<file path="src/rtl/store_buffer_pkg.sv">
// Shared types for the store buffer: store widths, drain states and the
// layout of one buffered store entry.

package storewidth;

  // Store width selector, encoded exactly as the RV32I store funct3 field.
  typedef enum logic [2:0] {
    sb = 3'b000,
    sh = 3'b001,
    sw = 3'b010
  } storewidth_sel_t;

  // Byte-enable patterns before they are shifted into their lane.
  localparam logic [3:0] MBE_BYTE = 4'b0001;
  localparam logic [3:0] MBE_HALF = 4'b0011;
  localparam logic [3:0] MBE_WORD = 4'b1111;

endpackage

package sbstate;

  // Drain FSM: IDLE while nothing is pending, WRITE while the head entry
  // is being offered to the data cache.
  typedef enum logic {
    IDLE  = 1'b0,
    WRITE = 1'b1
  } sb_state_t;

endpackage

package store_buffer_pkg;

  // One buffered store. Only the word address is kept, because every
  // cache write is word aligned and the lane is already encoded in mbe.
  typedef struct packed {
    logic [29:0] word_addr;
    logic [31:0] wdata;
    logic [3:0]  mbe;
  } sb_entry_t;

  // Width of a pointer into a buffer of the given depth.
  function automatic int ptr_width(input int depth);
    return (depth > 1) ? $clog2(depth) : 1;
  endfunction

endpackage

</file>
<file path="src/rtl/store_buffer_align.sv">
// Store alignment: moves the raw rs2 value into its byte lane, builds the
// byte mask and detects stores that cannot be issued as a single write.

module store_align
  import storewidth::*;
(
  input  logic [2:0]  funct3,
  input  logic [1:0]  offset,
  input  logic [31:0] data,
  output logic [31:0] wdata,
  output logic [3:0]  mbe,
  output logic        misaligned
);

  // The data shift is the same for every width; the upper bytes that fall
  // outside the mask are simply not written by the cache.
  always_comb begin
    wdata = data << {offset, 3'b000};
  end

  // Mask and misalignment depend on the width; unknown funct3 values are
  // treated as misaligned so they are never enqueued.
  always_comb begin
    mbe        = 4'b0000;
    misaligned = 1'b1;
    case (funct3)
      sb: begin
        mbe        = MBE_BYTE << offset;
        misaligned = 1'b0;
      end
      sh: begin
        mbe        = MBE_HALF << offset;
        misaligned = offset[0];
      end
      sw: begin
        mbe        = MBE_WORD;
        misaligned = (offset != 2'b00);
      end
      default: begin
        mbe        = 4'b0000;
        misaligned = 1'b1;
      end
    endcase
  end

endmodule

</file>
<file path="src/rtl/store_buffer.sv">
// Store buffer: aligns MEM-stage stores, queues them in a small FIFO and
// drains them to the data cache one write at a time. Also flags loads that
// hit the word of any store still waiting in the buffer.

module store_buffer
  import storewidth::*;
  import sbstate::*;
  import store_buffer_pkg::*;
#(
  parameter int DEPTH = 4
) (
  input  logic        clk,
  input  logic        rst,
  input  logic        st_valid,
  input  logic [2:0]  st_funct3,
  input  logic [31:0] st_addr,
  input  logic [31:0] st_data,
  output logic        st_ready,
  output logic        st_misaligned,
  input  logic [31:0] ld_addr,
  output logic        ld_conflict,
  output logic        dcache_write,
  output logic [31:0] dcache_address,
  output logic [31:0] dcache_wdata,
  output logic [3:0]  dcache_mbe,
  input  logic        dcache_resp,
  output logic        empty
);

  localparam int PTR_W = ptr_width(DEPTH);
  localparam int CNT_W = PTR_W + 1;

  // FIFO storage and bookkeeping
  sb_entry_t        entry_q [DEPTH];
  sb_entry_t        entry_d [DEPTH];
  logic [DEPTH-1:0] valid_q, valid_d;
  logic [PTR_W-1:0] head_q, head_d;
  logic [PTR_W-1:0] tail_q, tail_d;
  logic [CNT_W-1:0] count_q, count_d;
  sb_state_t        state_q, state_d;

  // Aligned view of the presented store
  logic [31:0] align_wdata;
  logic [3:0]  align_mbe;
  logic        align_misaligned;

  logic full;
  logic push;
  logic pop;

  // The load's byte offset does not matter for a word-granular match.
  logic unused_ld_offset;
  assign unused_ld_offset = ^ld_addr[1:0];

  store_align u_align (
    .funct3     (st_funct3),
    .offset     (st_addr[1:0]),
    .data       (st_data),
    .wdata      (align_wdata),
    .mbe        (align_mbe),
    .misaligned (align_misaligned)
  );

  // Handshake decode: ready comes only from registered occupancy, and a
  // misaligned store is dropped even when the buffer has room.
  always_comb begin
    full          = (count_q == CNT_W'(DEPTH));
    st_ready      = ~full;
    st_misaligned = st_valid & align_misaligned;
    push          = st_valid & st_ready & ~align_misaligned;
    pop           = (state_q == WRITE) & dcache_resp;
    empty         = (count_q == '0);
  end

  // FIFO next state: write at the tail on push, retire the head on pop.
  // Push and pop never target the same slot, because a pop needs a
  // non-empty buffer and a push needs a non-full one.
  always_comb begin
    entry_d = entry_q;
    valid_d = valid_q;
    head_d  = head_q;
    tail_d  = tail_q;
    if (push) begin
      entry_d[tail_q].word_addr = st_addr[31:2];
      entry_d[tail_q].wdata     = align_wdata;
      entry_d[tail_q].mbe       = align_mbe;
      valid_d[tail_q]           = 1'b1;
      tail_d                    = tail_q + PTR_W'(1);
    end
    if (pop) begin
      valid_d[head_q] = 1'b0;
      head_d          = head_q + PTR_W'(1);
    end
    count_d = count_q + CNT_W'(push) - CNT_W'(pop);
  end

  // Drain FSM next state: leave IDLE once something has been accepted,
  // return to it when the last pending store is retired.
  always_comb begin
    state_d = state_q;
    case (state_q)
      IDLE: begin
        if (push) begin
          state_d = WRITE;
        end
      end
      WRITE: begin
        if (pop && (count_d == '0)) begin
          state_d = IDLE;
        end
      end
      default: state_d = IDLE;
    endcase
  end

  // Cache request: the head entry is presented for as long as WRITE lasts,
  // and the bus is held at zero while idle.
  always_comb begin
    dcache_write   = 1'b0;
    dcache_address = 32'h0;
    dcache_wdata   = 32'h0;
    dcache_mbe     = 4'h0;
    if (state_q == WRITE) begin
      dcache_write   = 1'b1;
      dcache_address = {entry_q[head_q].word_addr, 2'b00};
      dcache_wdata   = entry_q[head_q].wdata;
      dcache_mbe     = entry_q[head_q].mbe;
    end
  end

  // Load hazard: any valid entry, or the store entering this cycle, whose
  // word matches the load word. The mask is ignored on purpose.
  always_comb begin
    ld_conflict = push && (st_addr[31:2] == ld_addr[31:2]);
    for (int i = 0; i < DEPTH; i++) begin
      if (valid_q[i] && (entry_q[i].word_addr == ld_addr[31:2])) begin
        ld_conflict = 1'b1;
      end
    end
  end

  // State registers; reset discards every pending store immediately.
  always_ff @(posedge clk) begin
    if (rst) begin
      for (int i = 0; i < DEPTH; i++) begin
        entry_q[i] <= '0;
      end
      valid_q <= '0;
      head_q  <= '0;
      tail_q  <= '0;
      count_q <= '0;
      state_q <= IDLE;
    end else begin
      entry_q <= entry_d;
      valid_q <= valid_d;
      head_q  <= head_d;
      tail_q  <= tail_d;
      count_q <= count_d;
      state_q <= state_d;
    end
  end

endmodule
</file>
<file path="config.mk">
export PLATFORM = ihp-sg13g2
export DESIGN_NAME = store_buffer
export DESIGN_NICKNAME = d
export VERILOG_FILES = /design/src/rtl/store_buffer_pkg.sv /design/src/rtl/store_buffer_align.sv /design/src/rtl/store_buffer.sv
export SDC_FILE = /design/constraint.sdc
export NUM_CORES = 1
export LEC_CHECK = 0
export BUFFER_PORTS_ARGS = -buffer_cell sg13g2_buf_1
export CORE_MARGIN = 17
export CORE_UTILIZATION = 45
export DETAILED_ROUTE_END_ITERATION = 16
export GPL_TIMING_DRIVEN = 0
export SLEW_MARGIN = 20
export SYNTH_ARGS = -nofsm -noshare
export SYNTH_HDL_FRONTEND = slang
export SYNTH_HIERARCHICAL = 1
export SYNTH_SLANG_ARGS = --single-unit
</file>
<file path="constraint.sdc">
create_clock -name clk -period 1.9 [get_ports clk]
set_input_delay 0.095 -clock clk [delete_from_list [all_inputs] [get_ports clk]]
set_output_delay 0.095 -clock clk [all_outputs]
set_load 0.02 [all_outputs]
</file>
[After elaboration in Yosys (flattened, before gate mapping)]
Cells that the tools add are included.
Word-level totals
  register bits: 276
  input port bits: 103
  output and inout port bits: 73
  word-level logic and storage cells: 95
Operators by class
  add/subtract/negate cells: 4
  $lt $le $gt $ge: 7
  equal/unequal tests: 8
  shifts and indexed selects: 3
  mux-type cells: 31
  bitwise gates (word level): 12
  reduce and logical (&&, ||, !) cells: 13
Operators by type and width (count)
  $bwmux W264: 3
  $demux W66 S2: 3
  $mux W66: 3
  $eq A30 B30 Y1: 5
  $bmux W66 S2: 1
  $mux W32: 2
  $mux W36: 1
  $shl A32 B5 Y32: 1
  $mux W4: 4
  $pmux W4 S3: 1
  $logic_and A1 B1 Y1: 9
  $logic_not A3 Y1: 3
  $mux W1: 9
  $ge A3 B3 Y1 const B: 2
  $lt A2 B3 Y1 const B: 2
  $not A2 Y3: 2
  $add A2 B1 Y2 const B: 2
  $and A1 B1 Y1: 4
  $and A4 B4 Y4: 1
  $demux W1 S2: 2
  $ge A2 B1 Y1 const B: 2
  $not A4 Y4: 1
  $or A4 B4 Y4: 1
  $shl A1 B2 Y4 const A: 1
  11 further kinds: 13

[Logic depth before layout (Yosys ltp)]
Gate-level depths: netlist of the first run.
  word-level depth: 10
  depth in mapped cells: 13
  mapped depth without buffers: 8

[Modules after synthesis]
The synthesis of the first run kept the hierarchy.
By module, submodules not included
  store_buffer: instances 1, cells an instance 1618, area an instance 27998.0 µm²
  store_align: instances 1, cells an instance 104, area an instance 1184.8 µm²

[Worst setup path after synthesis of the first run]
No wires, ideal clock.
  path type: input-to-reg
  from: input port st_addr[0]
  to: register entry_q[228] in the netlist's numbering
  data arrival time: 1.198 ns
  required time: 1.774 ns
  slack: 0.576 ns
  stages on the path: 13
  buffers on the path: 5
  path through: buf_16 > buf_16 > a21o_1 > o21ai_1 > nand2b_1 > nand2b_2 > a21o_1 > buf_4 > nor3_2 > buf_8 > buf_8 > nand2_1 > a21oi_1
Between the ends
  word-level cells in the longest chain between the ends: 4
Ends and longest elaborated chain
  start: declaration: line store_buffer.sv:16  | input logic [31:0] st_addr,
  $reduce_bool A2 Y1: line store_buffer_align.sv:37  | misaligned = (offset != 2'b00);
  $pmux W1 S3 *: line store_buffer_align.sv:26  | case (funct3)
  via align_misaligned: line store_buffer.sv:45  | logic align_misaligned;
  $not A1 Y1 *: line store_buffer.sv:70  | push = st_valid & st_ready & ~align_misaligned;
  $and A1 B1 Y1 *: line store_buffer.sv:70
  end signal: assignment: line store_buffer.sv:154  | entry_q <= entry_d;
  end: declaration: line store_buffer.sv:34  | sb_entry_t entry_q [DEPTH];
The timed path passes the listed nets; every way through them passes the cells marked *.
A chain may end at the register's enable or synchronous reset.

[Worst setup path after layout of the first run]
  from: input port st_addr[0]
  to: register entry_q[248] in the netlist's numbering
Same word-level chain as after synthesis.

==> impl_metrics.csv, run 1 <==
group,metric,value,unit
outcome,run_status,"finished, final reports clean",
grt,grt_overflow,0,
detailed_routing,first_iter_violations,980,
detailed_routing,wl_metal4,6050,um
sta,slew_headroom,82.5,%
grt,antenna_found_initial,0,
die,num_rows,66,
sta,min_period_over_period,95.5,%
grt,grt_pass1_vias,14500,
grt,metal4_usage,0.659,%
place,port_buffers,138,
synthesis,yosysWarnings,4,
sta,setup_tns,0,ps
setup_path,r2r-start,"count_q[0]",
grt,grtUsageTotal,13.2,%
die,initial_core_util,46.1,%
clocking,cts_sinks,276,
grt,grt_start_max_net_pins,9,
clocking,cts_root_buf,"buf_8",
sta,tightestPinTransition,438,ps
setup_path,worst-path-buf-inv,9,
setup_path,path_class,"in2reg",
synthesis,synth_area,29200,sq um
detailed_routing,ant_nets,0,
finish,fill_cells,3465,
setup_path,critPathLaunchType,"primary input",
setup_path,r2r_cells,11,
min_path,hp-class,"in2reg",
die,die_y,289,um
place,gp_congestion,0.552,
die,n_tap_cell,0,
synthesis,syn_avg_cell_area,16.9,sq um
finish,drive_above_1_share,8.39,%
setup_path,critPathTopFamily,"buffers and inverters",
sta,drv_fanout,0,
finish,seqCellArea,13500,sq um
synthesis,ys_seq_area_share,46.3,%
finish,antenna_cells,0,
detailed_routing,routedWlPerCell,36.8,um
clocking,clock_latency,320,ps
power,ir_worst_vdd,11600,uV
sta,skew,5.95,ps
sta,timing.fmax,551,MHz
sta,finalMaxSlewViolations,0,
detailed_routing,firstDrtPassIters,5,
detailed_routing,wl_metal3,38300,um
setup_path,cp_max_fo,8,
setup_path,crit_path_frequent_cell,"buf_2",
detailed_routing,vias,14500,
setup_path,r2r_slack,280,ps
power,power_leakage,1920,nW
clocking,htreeDepth,3,
sta,final.min_clock_period,1810,ps
die,ioPinCount,176,
sta,timing_hold_violations_final,0,
detailed_routing,metal2_length,40800,um
die,design.die.area,83300,sq um
detailed_routing,via_per_inst,6.25,
setup_path,cp_data_arrival_time,2000,ps
finish,stdcell_count,2323,
power,power,14.2,mW
grt,grtUsagemetal2,31.8,%
setup_path,reg2reg_to,"entry_q[248]",
grt,grt-busiest-layer,"Metal2",
setup_path,cp-end-kind,"flop",
clocking,cts_buffer_depth,3,
clocking,clk_pin_slew,30,ps
synthesis,synth-seq-cells,276,
die,fp.dieW,289,um
finish,syn_to_final_growth,22.0,%
setup_path,critical_path_required,2090,ps
finish,multi_input_area,13700,sq um
finish,final_nets,2422,
synthesis,synth_cell_types,33,
die,core_area,63300,sq um
finish,fin_area,35600,sq um
detailed_routing,drcViolationCount,0,
place,dp.cells,2253,
detailed_routing,finalWirelength,85600,um
setup_path,slowest_delay,180,ps
setup_path,path_depth,17,
clocking,cts_tree,"built",
setup_path,slowest_stage,"nand2b_2",
setup_path,cp-startpoint,"st_addr[0]",
setup_path,crit_path_cell_trace,"buf_16, buf_4, buf_16, buf_2, a21o_1, o21ai_1, nand2b_1, nand2b_2, a21oi_2, nand3_1, buf_2, buf_8, buf_2, buf_8, buf_1, nand2_1, a21oi_1",
grt,grt_pass1_wl,122000,um
setup_path,crit_end,"entry_q[248]",
place,post_dp_cell_area,33000,sq um
synthesis,synthCells,1722,
grt,use_metal3,21.2,%
place,place_hpwl,68700,um
clocking,cts_buffers,44,
sta,finalSetupViolations,0,
power,p_per_area,400,nW/um^2
run,maxCapViolations,0,
## timing repair
action / CTS / global route
setup endpoints to repair: 271 / 240
gates resized for setup: 57 / 26
endpoints found under the hold margin: 31 / 1
hold buffers: 12 / 1
setup buffers: 5 / 2
pin swaps: 4 / 5
## Yosys cell counts
cell        n  share of area [%]
xor2_1     32                1.6
nor3_2      4               0.22
xnor2_1   122                6.1
nor3_1      2              0.062
nor2_1     13               0.32
mux4_1     71                9.3
nand3_1    12               0.37
tielo       1              0.025
buf_1      80                2.0
nand2b_1   12               0.37
dfrbpq_1  276                 46
buf_4       3               0.15
nor2_2      3               0.11
a21oi_1   284                8.8
nor4_1     16               0.60
mux2_1      5               0.31
buf_16      2               0.31
a22oi_1     1              0.037
a221oi_1    5               0.25
buf_8      37                3.0
a21o_1      3               0.13
buf_2      38                1.2
nand2_1   549                 14
o21ai_1    14               0.44
nor2b_1    11               0.34
a21oi_2     2              0.099
nand2b_2    1              0.050
and2_1     76                2.4
nand4_1    32                1.2
inv_1      11               0.21
nor2b_2     1              0.044
or2_1       2              0.062
tiehi       1              0.025
## where the power goes
| part | internal, mW | total (mW) | switching, mW |
|---|---|---|---|
| Clock | 3.40 | 5.27 | 1.87 |
| Sequential | 7.95 | 7.97 | 0.0277 |
| Combinational | 0.352 | 0.994 | 0.642 |
## tightest hold or removal path, stage by stage
cell     delay, ps
buf_1          110
nand2_1         50
a21oi_1         50
## worst min-delay path by stage
stage / from / end / slack [ps] / depth (start not counted)
2_1_floorplan: st_addr[2] / entry_q[102] / 200 / 2
3_3_place_gp: entry_q[28] / entry_q[28] / 290 / 2
3_5_place_dp: entry_q[12] / entry_q[12] / 290 / 2
4_1_cts: st_addr[30] / entry_q[64] / 1 / 3
5_1_grt: st_addr[30] / entry_q[130] / 7 / 3
6_report: st_addr[30] / entry_q[64] / 30 / 3
## layout by cell type, fill, tap and decap left out, types with 13 or more instances in the layout
cell type	instances
xnor2_1	122
buf_8	49
nand2_1	549
dfrbpq_1	276
tiehi	276
nor4_1	15
mux4_1	71
xor2_1	32
a21oi_1	284
nand4_1	32
buf_16	42
and2_1	76
dlygate4sd3_1	13
o21ai_1	14
buf_2	65
nor2_1	13
buf_4	26
buf_1	289
## through the flow
| step | hold slack, ps | setup slack (ps) | utilization, % |
|---|---|---|---|
| 2_1_floorplan | 201 | 576 | - |
| 6_report | 33.4 | 86.0 | 56.2 |
| 4_1_cts | 0.975 | 0.578 | 56.0 |
| 5_1_grt | 6.67 | -10.6 | 56.2 |
| 3_5_place_dp | 289 | -979 | 52.2 |
| 3_3_place_gp | 286 | 277 | 50.8 |
## flip-flops by register name (all words and copies together), names as in the netlist
register and flops:
tail_q 2, valid_q 4, entry_q 264, state_q 1, head_q 2, count_q 3
## cell families after synthesis
family | Yosys count | synth area share (%)
buffers and inverters | 171 | 6.83
XOR/XNOR | 154 | 7.66
AND/OR/NAND/NOR | 734 | 19.8
other | 2 | 0.0497
flip-flops | 276 | 46.3
AO/OA/AOI/OAI | 309 | 9.78
multiplexers | 76 | 9.58
## layout make-up
| cell class | instances | area share [%] |
|---|---|---|
| Tie cell | 278 | 5.67 |
| Inverter | 11 | 0.168 |
| Buffer | 160 | 5.45 |
| Clock buffer | 49 | 5.69 |
| Sequential cell | 276 | 38.0 |
| Timing Repair Buffer | 275 | 6.66 |
| Multi-Input combinational cell | 1273 | 38.4 |
| Clock inverter | 1 | 0.0306 |
## routing by layer
layer | vias up | share of wire (%)
Metal1 | 6980 | -
Metal2 | 6890 | 48
Metal3 | 613 | 45
Metal4 | 27 | 7.1
Metal5 | - | 0.49
Note: power is estimated with default switching activity, not from simulation.
==> run 2: changes to the inputs <==
- BUFFER_PORTS_ARGS: -buffer_cell sg13g2_buf_1 -> -buffer_cell sg13g2_buf_2
==> run 2 against run 1 <==
  * Largest cell class unchanged
  * Total power increased by 0.23%
  * Clock power about the same
  * Clock skew is 0.58 ps lower
  * First-iteration DRC count up 24%
  * Clock-buffer cell count did not move
  * Routed wire length fell by 0.31%
  * Die area unchanged
  * Combinational power increased by 4%
  * Final area rose by 1.5%
  * Sequential power barely moved
  * Setup slack got worse by 2.5 ps
  * Critical path depth down 9
==> impl_metrics.csv, run 2 (synthesized netlist as in run 1, its figures left out) <==
group,metric,value,unit
die,initial_core_util,46.1,%
setup_path,critPathLaunchType,"flop",
clocking,cts_sinks,276,
finish,largest_register_ffs,264,
detailed_routing,via_per_inst,6.27,
power,power_leakage,1920,nW
power,p_per_area,395,nW/um^2
sta,drv_fanout,0,
power,ir_worst_vdd,26500,uV
min_path,hp-class,"in2reg",
sta,whs,36.2,ps
clocking,htreeDepth,3,
setup_path,cp_max_fo,8,
grt,grt_start_max_net_pins,9,
detailed_routing,firstDrtPassIters,5,
detailed_routing,first_iter_violations,1215,
place,place_hpwl,68400,um
clocking,cts_buffers,44,
detailed_routing,drcViolationCount,0,
outcome,run_status,"finished, final reports clean",
die,core_area,63300,sq um
die,ioPinCount,176,
sta,timing.fmax,551,MHz
grt,grt_overflow,0,
die,fp.dieW,289,um
sta,min_period_over_period,95.6,%
place,gp_congestion,0.559,
place,pre_cts_slack,-994,ps
grt,grtUsageTotal,13.1,%
die,n_tap_cell,0,
clocking,clk_pin_slew,30,ps
die,num_rows,66,
detailed_routing,vias,14700,
sta,finalMaxSlewViolations,0,
setup_path,path_class,"reg2out",
finish,stdcell_count,2339,
sta,timing_hold_violations_final,0,
sta,final.min_clock_period,1820,ps
run,maxCapViolations,0,
sta,fin_ws,83.5,ps
detailed_routing,ant_nets,0,
finish,final_nets,2438,
grt,antenna_found_initial,0,
clocking,clock_latency,310,ps
clocking,cts_buffer_depth,3,
setup_path,cp_data_arrival_time,1720,ps
sta,finalSetupViolations,0,
sta,slew_headroom,80.0,%
place,dp.cells,2253,
finish,drive_above_1_share,14.4,%
place,port_buffers,138,
die,design.die.area,83300,sq um
finish,most-common-layout-cells,"549 x nand2_1, 284 x a21oi_1, 276 x dfrbpq_1, 276 x tiehi, 201 x buf_2",
finish,syn_to_final_growth,23.8,%
clocking,cts_root_buf,"buf_8",
sta,skew,5.37,ps
setup_path,critical_path_required,1800,ps
setup_path,cp-end-kind,"primary output",
detailed_routing,finalWirelength,85300,um
finish,layout_commonest_cell,"nand2_1",
sta,tightestPinTransition,501,ps
finish,antenna_cells,0,
detailed_routing,routedWlPerCell,36.5,um
grt,grt_pass1_vias,14500,
finish,top_register,"entry_q",
clocking,cts_tree,"built",
grt,grt_pass1_wl,122000,um
finish,largestRegisters,"entry_q (264), valid_q (4), count_q (3)",
die,die_y,289,um
## run 2: where the power goes
group | internal (mW) | total (mW) | switching [mW]
Sequential | 7.95 | 7.97 | 0.0276
Combinational | 0.386 | 1.03 | 0.645
Clock | 3.40 | 5.27 | 1.87
Total | 11.7 | 14.3 | 2.54
## run 2: through the flow
stage	TNS (ps)	total power, mW	util [%]	area [sq um]
after floorplan	0	8.58	-	31200
after global placement	0	8.94	51.2	32400
after detailed placement	-184690	8.99	52.5	33300
after CTS	0	14.2	56.8	36000
after global routing	-55.5	14.5	57.0	36100
final	0	14.3	57.0	36100
## run 2: path summary, 6_finish.rpt
check / start / end / slack (ps) / depth (start not counted)
worst min register to register: entry_q[133] / entry_q[133] / 300 / 2
worst max register to register: count_q[0] / entry_q[94] / 310 / 11
worst min-delay path: st_addr[25] / entry_q[59] / 40 / 3
worst max-delay path: head_q[1] / dcache_address[15] / 80 / 8
## run 2: layout make-up
cell class / count / area, sq um
Buffer: 160 / 1930
Clock buffer: 49 / 2030
Clock inverter: 1 / 10.9
Fill cell: 3367 / 27200
Inverter: 11 / 59.9
Multi-Input combinational cell: 1273 / 13700
Sequential cell: 276 / 13500
Tie cell: 278 / 2020
Timing Repair Buffer: 291 / 2900
## run 2: timing repair
item	4_1_cts	5_1_grt
setup buffers	7	3
endpoints found under the hold margin	97	0
pin swaps	4	4
hold buffers	26	0
setup endpoints to repair	271	232
resized for setup	53	39
## run 2: per-layer routing
metal,GRT usage (%),up-vias,routed length [um]
Metal1,-,7004,-
Metal2,31.3,6991,40100
Metal3,21.0,642,38200
Metal4,1.14,24,6600
Metal5,0.122,-,329
## run 2: critical path, cell delays in order (launching register included)
cell	delay [ps]
dfrbpq_1	170
buf_2	110
buf_4	140
buf_4	190
buf_2	180
buf_4	190
mux4_1	250
and2_1	90
buf_2	100
==> run 3: changes to the inputs <==
- ABC_AREA: default -> 1
==> run 3 against run 2 <==
  * Non-clock buffer count is 6 lower
  * Global-route usage is 1.9 points higher
  * Sequential share of layout area is 0.20 points higher
  * Maximum frequency is 1.1% lower
  * Register-to-register slack worse by 130 ps
  * First-iteration DRC count is 41% higher
  * Total power is 2.2% higher
  * Die area is 1.4% higher
  * Clock skew is 4.3 ps higher
  * Cell count is 17% higher
==> impl_metrics.csv, run 3 <==
group,metric,value,unit
outcome,run_status,"finished, final reports clean",
setup_path,crit_path_cell_trace,"buf_8, nor2_2, buf_2, inv_4, o21ai_1, nand2_2, nor2b_2, nand2_2, buf_8, nor2_2, nand2_2, buf_4, buf_8, buf_2, buf_4, buf_1, a21oi_1",
detailed_routing,firstDrtPassIters,5,
clocking,cts_buffers,44,
synthesis,synth_top_cell_by_area,"dfrbpq_1",
setup_path,cp_data_arrival_time,2020,ps
run,maxCapViolations,0,
grt,grt_pass1_wl,140000,um
min_path,hp-class,"in2reg",
sta,min_period_over_period,96.7,%
clocking,cts_buffer_depth,3,
detailed_routing,drcViolationCount,0,
sta,timing.fmax,544,MHz
setup_path,crit_end,"entry_q[60]",
setup_path,cp-end-kind,"flop",
synthesis,synth_area,29700,sq um
sta,finalMaxSlewViolations,0,
synthesis,ys_seq_area_share,45.6,%
detailed_routing,vias,17800,
finish,final_nets,2843,
synthesis,synthCells,2173,
place,dp.cells,2693,
clocking,clock_latency,310,ps
setup_path,r2r-start,"count_q[1]",
die,n_tap_cell,0,
place,place_hpwl,80900,um
die,design.die.area,84500,sq um
power,p_per_area,406,nW/um^2
power,ir_worst_vdd,8050,uV
detailed_routing,ant_nets,0,
finish,most-common-layout-cells,"375 x o21ai_1, 323 x inv_1, 313 x a21oi_1",
grt,grt_overflow,0,
sta,tightestPinTransition,491,ps
sta,skew,9.69,ps
sta,slew_headroom,80.4,%
setup_path,critPathLaunchType,"primary input",
finish,layout_commonest_cell,"o21ai_1",
clocking,cts_setup_buffers,0,
power,power,14.6,mW
clocking,htreeDepth,3,
setup_path,path_class,"in2reg",
setup_path,worst-path-buf-inv,9,
setup_path,r2r_cells,13,
place,gp_congestion,0.582,
setup_path,critPathTopFamily,"buffers and inverters",
clocking,cts_sinks,276,
place,pre_cts_slack,-568,ps
synthesis,synth_cell_types,25,
sta,finalSetupViolations,0,
detailed_routing,first_iter_violations,1719,
place,port_buffers,113,
min_path,holdPathStages,3,
grt,grtUsageTotal,15.0,%
finish,stdcell_count,2744,
grt,grt_pass1_vias,16900,
finish,drive_above_1_share,12.0,%
detailed_routing,finalWirelength,99500,um
setup_path,reg2reg_to,"entry_q[60]",
finish,largestRegisters,"entry_q (264), valid_q (4), count_q (3)",
synthesis,yosysWarnings,4,
finish,top_register,"entry_q",
setup_path,cp-startpoint,"st_addr[0]",
finish,postLayoutCoreUtil,55.4,%
clocking,cts_root_buf,"buf_8",
finish,largest_register_ffs,264,
synthesis,yosys_most_used_dff,"dfrbpq_1",
die,die_y,291,um
die,num_rows,67,
power,power_leakage,1980,nW
setup_path,path_depth,17,
synthesis,synth_top_area_share,45.6,%
die,core_area,64900,sq um
grt,antenna_found_initial,0,
clocking,cts_tree,"built",
finish,syn_to_final_growth,21.2,%
grt,grt_start_max_net_pins,9,
detailed_routing,routedWlPerCell,36.2,um
synthesis,syn_avg_cell_area,13.6,sq um
finish,fill_cells,3731,
sta,fin_ws,62.5,ps
setup_path,critical_path_required,2080,ps
detailed_routing,via_per_inst,6.50,
setup_path,slowest_stage,"buf_1",
setup_path,slowest_delay,210,ps
sta,final.min_clock_period,1840,ps
sta,setup_tns,0,ps
synthesis,yosysMostFrequentCell,"o21ai_1",
setup_path,r2r_slack,180,ps
synthesis,synth.area.top_cells,"dfrbpq_1 46%, o21ai_1 11%, a21oi_1 9.6%",
die,ioPinCount,176,
synthesis,synth_commonest_cells,"375 x o21ai_1, 323 x inv_1, 313 x a21oi_1",
sta,drv_fanout,0,
die,initial_core_util,45.7,%
sta,timing_hold_violations_final,0,
setup_path,cp_max_fo,8,
synthesis,synth-seq-cells,276,
clocking,clk_pin_slew,30,ps
die,fp.dieW,291,um
finish,antenna_cells,0,
[run 3: logic make-up (layout without fill, tap and decap cells)]
kind of cell	after synthesis	after routing	synth area share, %
xor+xnor	35	35	1.71
simple gates	537	537	13.6
flops	276	276	45.6
buf+inv	530	825	13.2
compound gates	793	793	25.8
other cells	2	278	0.0490
[run 3: through the flow]
step                      hold slack [ps]  cell area [sq um]
after floorplan                       219              31700
after detailed placement              279              33600
after global routing                 9.16              35900
after CTS                            4.74              35800
after global placement                276              32700
final                                36.3              35900
[run 3: cell type report]
cell class	instances	area [sq um]	area share (%)
Buffer	200	2140	5.94
Inverter	330	1820	5.06
Timing Repair Buffer	245	2210	6.14
Multi-Input combinational cell	1365	12200	34.0
Clock inverter	1	10.9	0.0303
Clock buffer	49	2030	5.64
Sequential cell	276	13500	37.6
Tie cell	278	2020	5.61
[run 3: timing repair]
| item | 4_1_cts | 5_1_grt |
|---|---|---|
| gates resized for setup | 32 | 39 |
| endpoints found under the hold margin | 3 | 0 |
| endpoints found under the setup margin | 228 | 100 |
| pin swaps | 0 | 3 |
| hold buffers | 1 | 0 |
[run 3: worst min path at each step]
stage | startpoint | slack (ps) | to
2_1_floorplan | st_addr[31] | 220 | entry_q[197]
3_3_place_gp | entry_q[167] | 280 | entry_q[167]
3_5_place_dp | entry_q[230] | 280 | entry_q[230]
4_1_cts | st_addr[17] | 5 | entry_q[51]
5_1_grt | st_addr[17] | 9 | entry_q[51]
6_report | st_addr[31] | 40 | entry_q[263]
[run 3: where the power goes]
| part | switching, mW | internal, mW | total (mW) |
|---|---|---|---|
| clock | 1.87 | 3.40 | 5.27 |
| sequential | 0.0563 | 8.03 | 8.09 |
| combinational | 0.868 | 0.362 | 1.23 |
| total | 2.79 | 11.8 | 14.6 |
[run 3: tightest hold or removal path: stages]
cell,delay [ps]
buf_2,80
o21ai_1,100
a21oi_1,40
[run 3: per-layer routing]
metal	global-route usage, %	wire [um]	vias to the layer above
Metal4	1.46	10800	74
Metal5	0.187	904	-
Metal3	23.6	42900	1202
Metal2	36.2	44900	8360
Metal1	-	-	8190
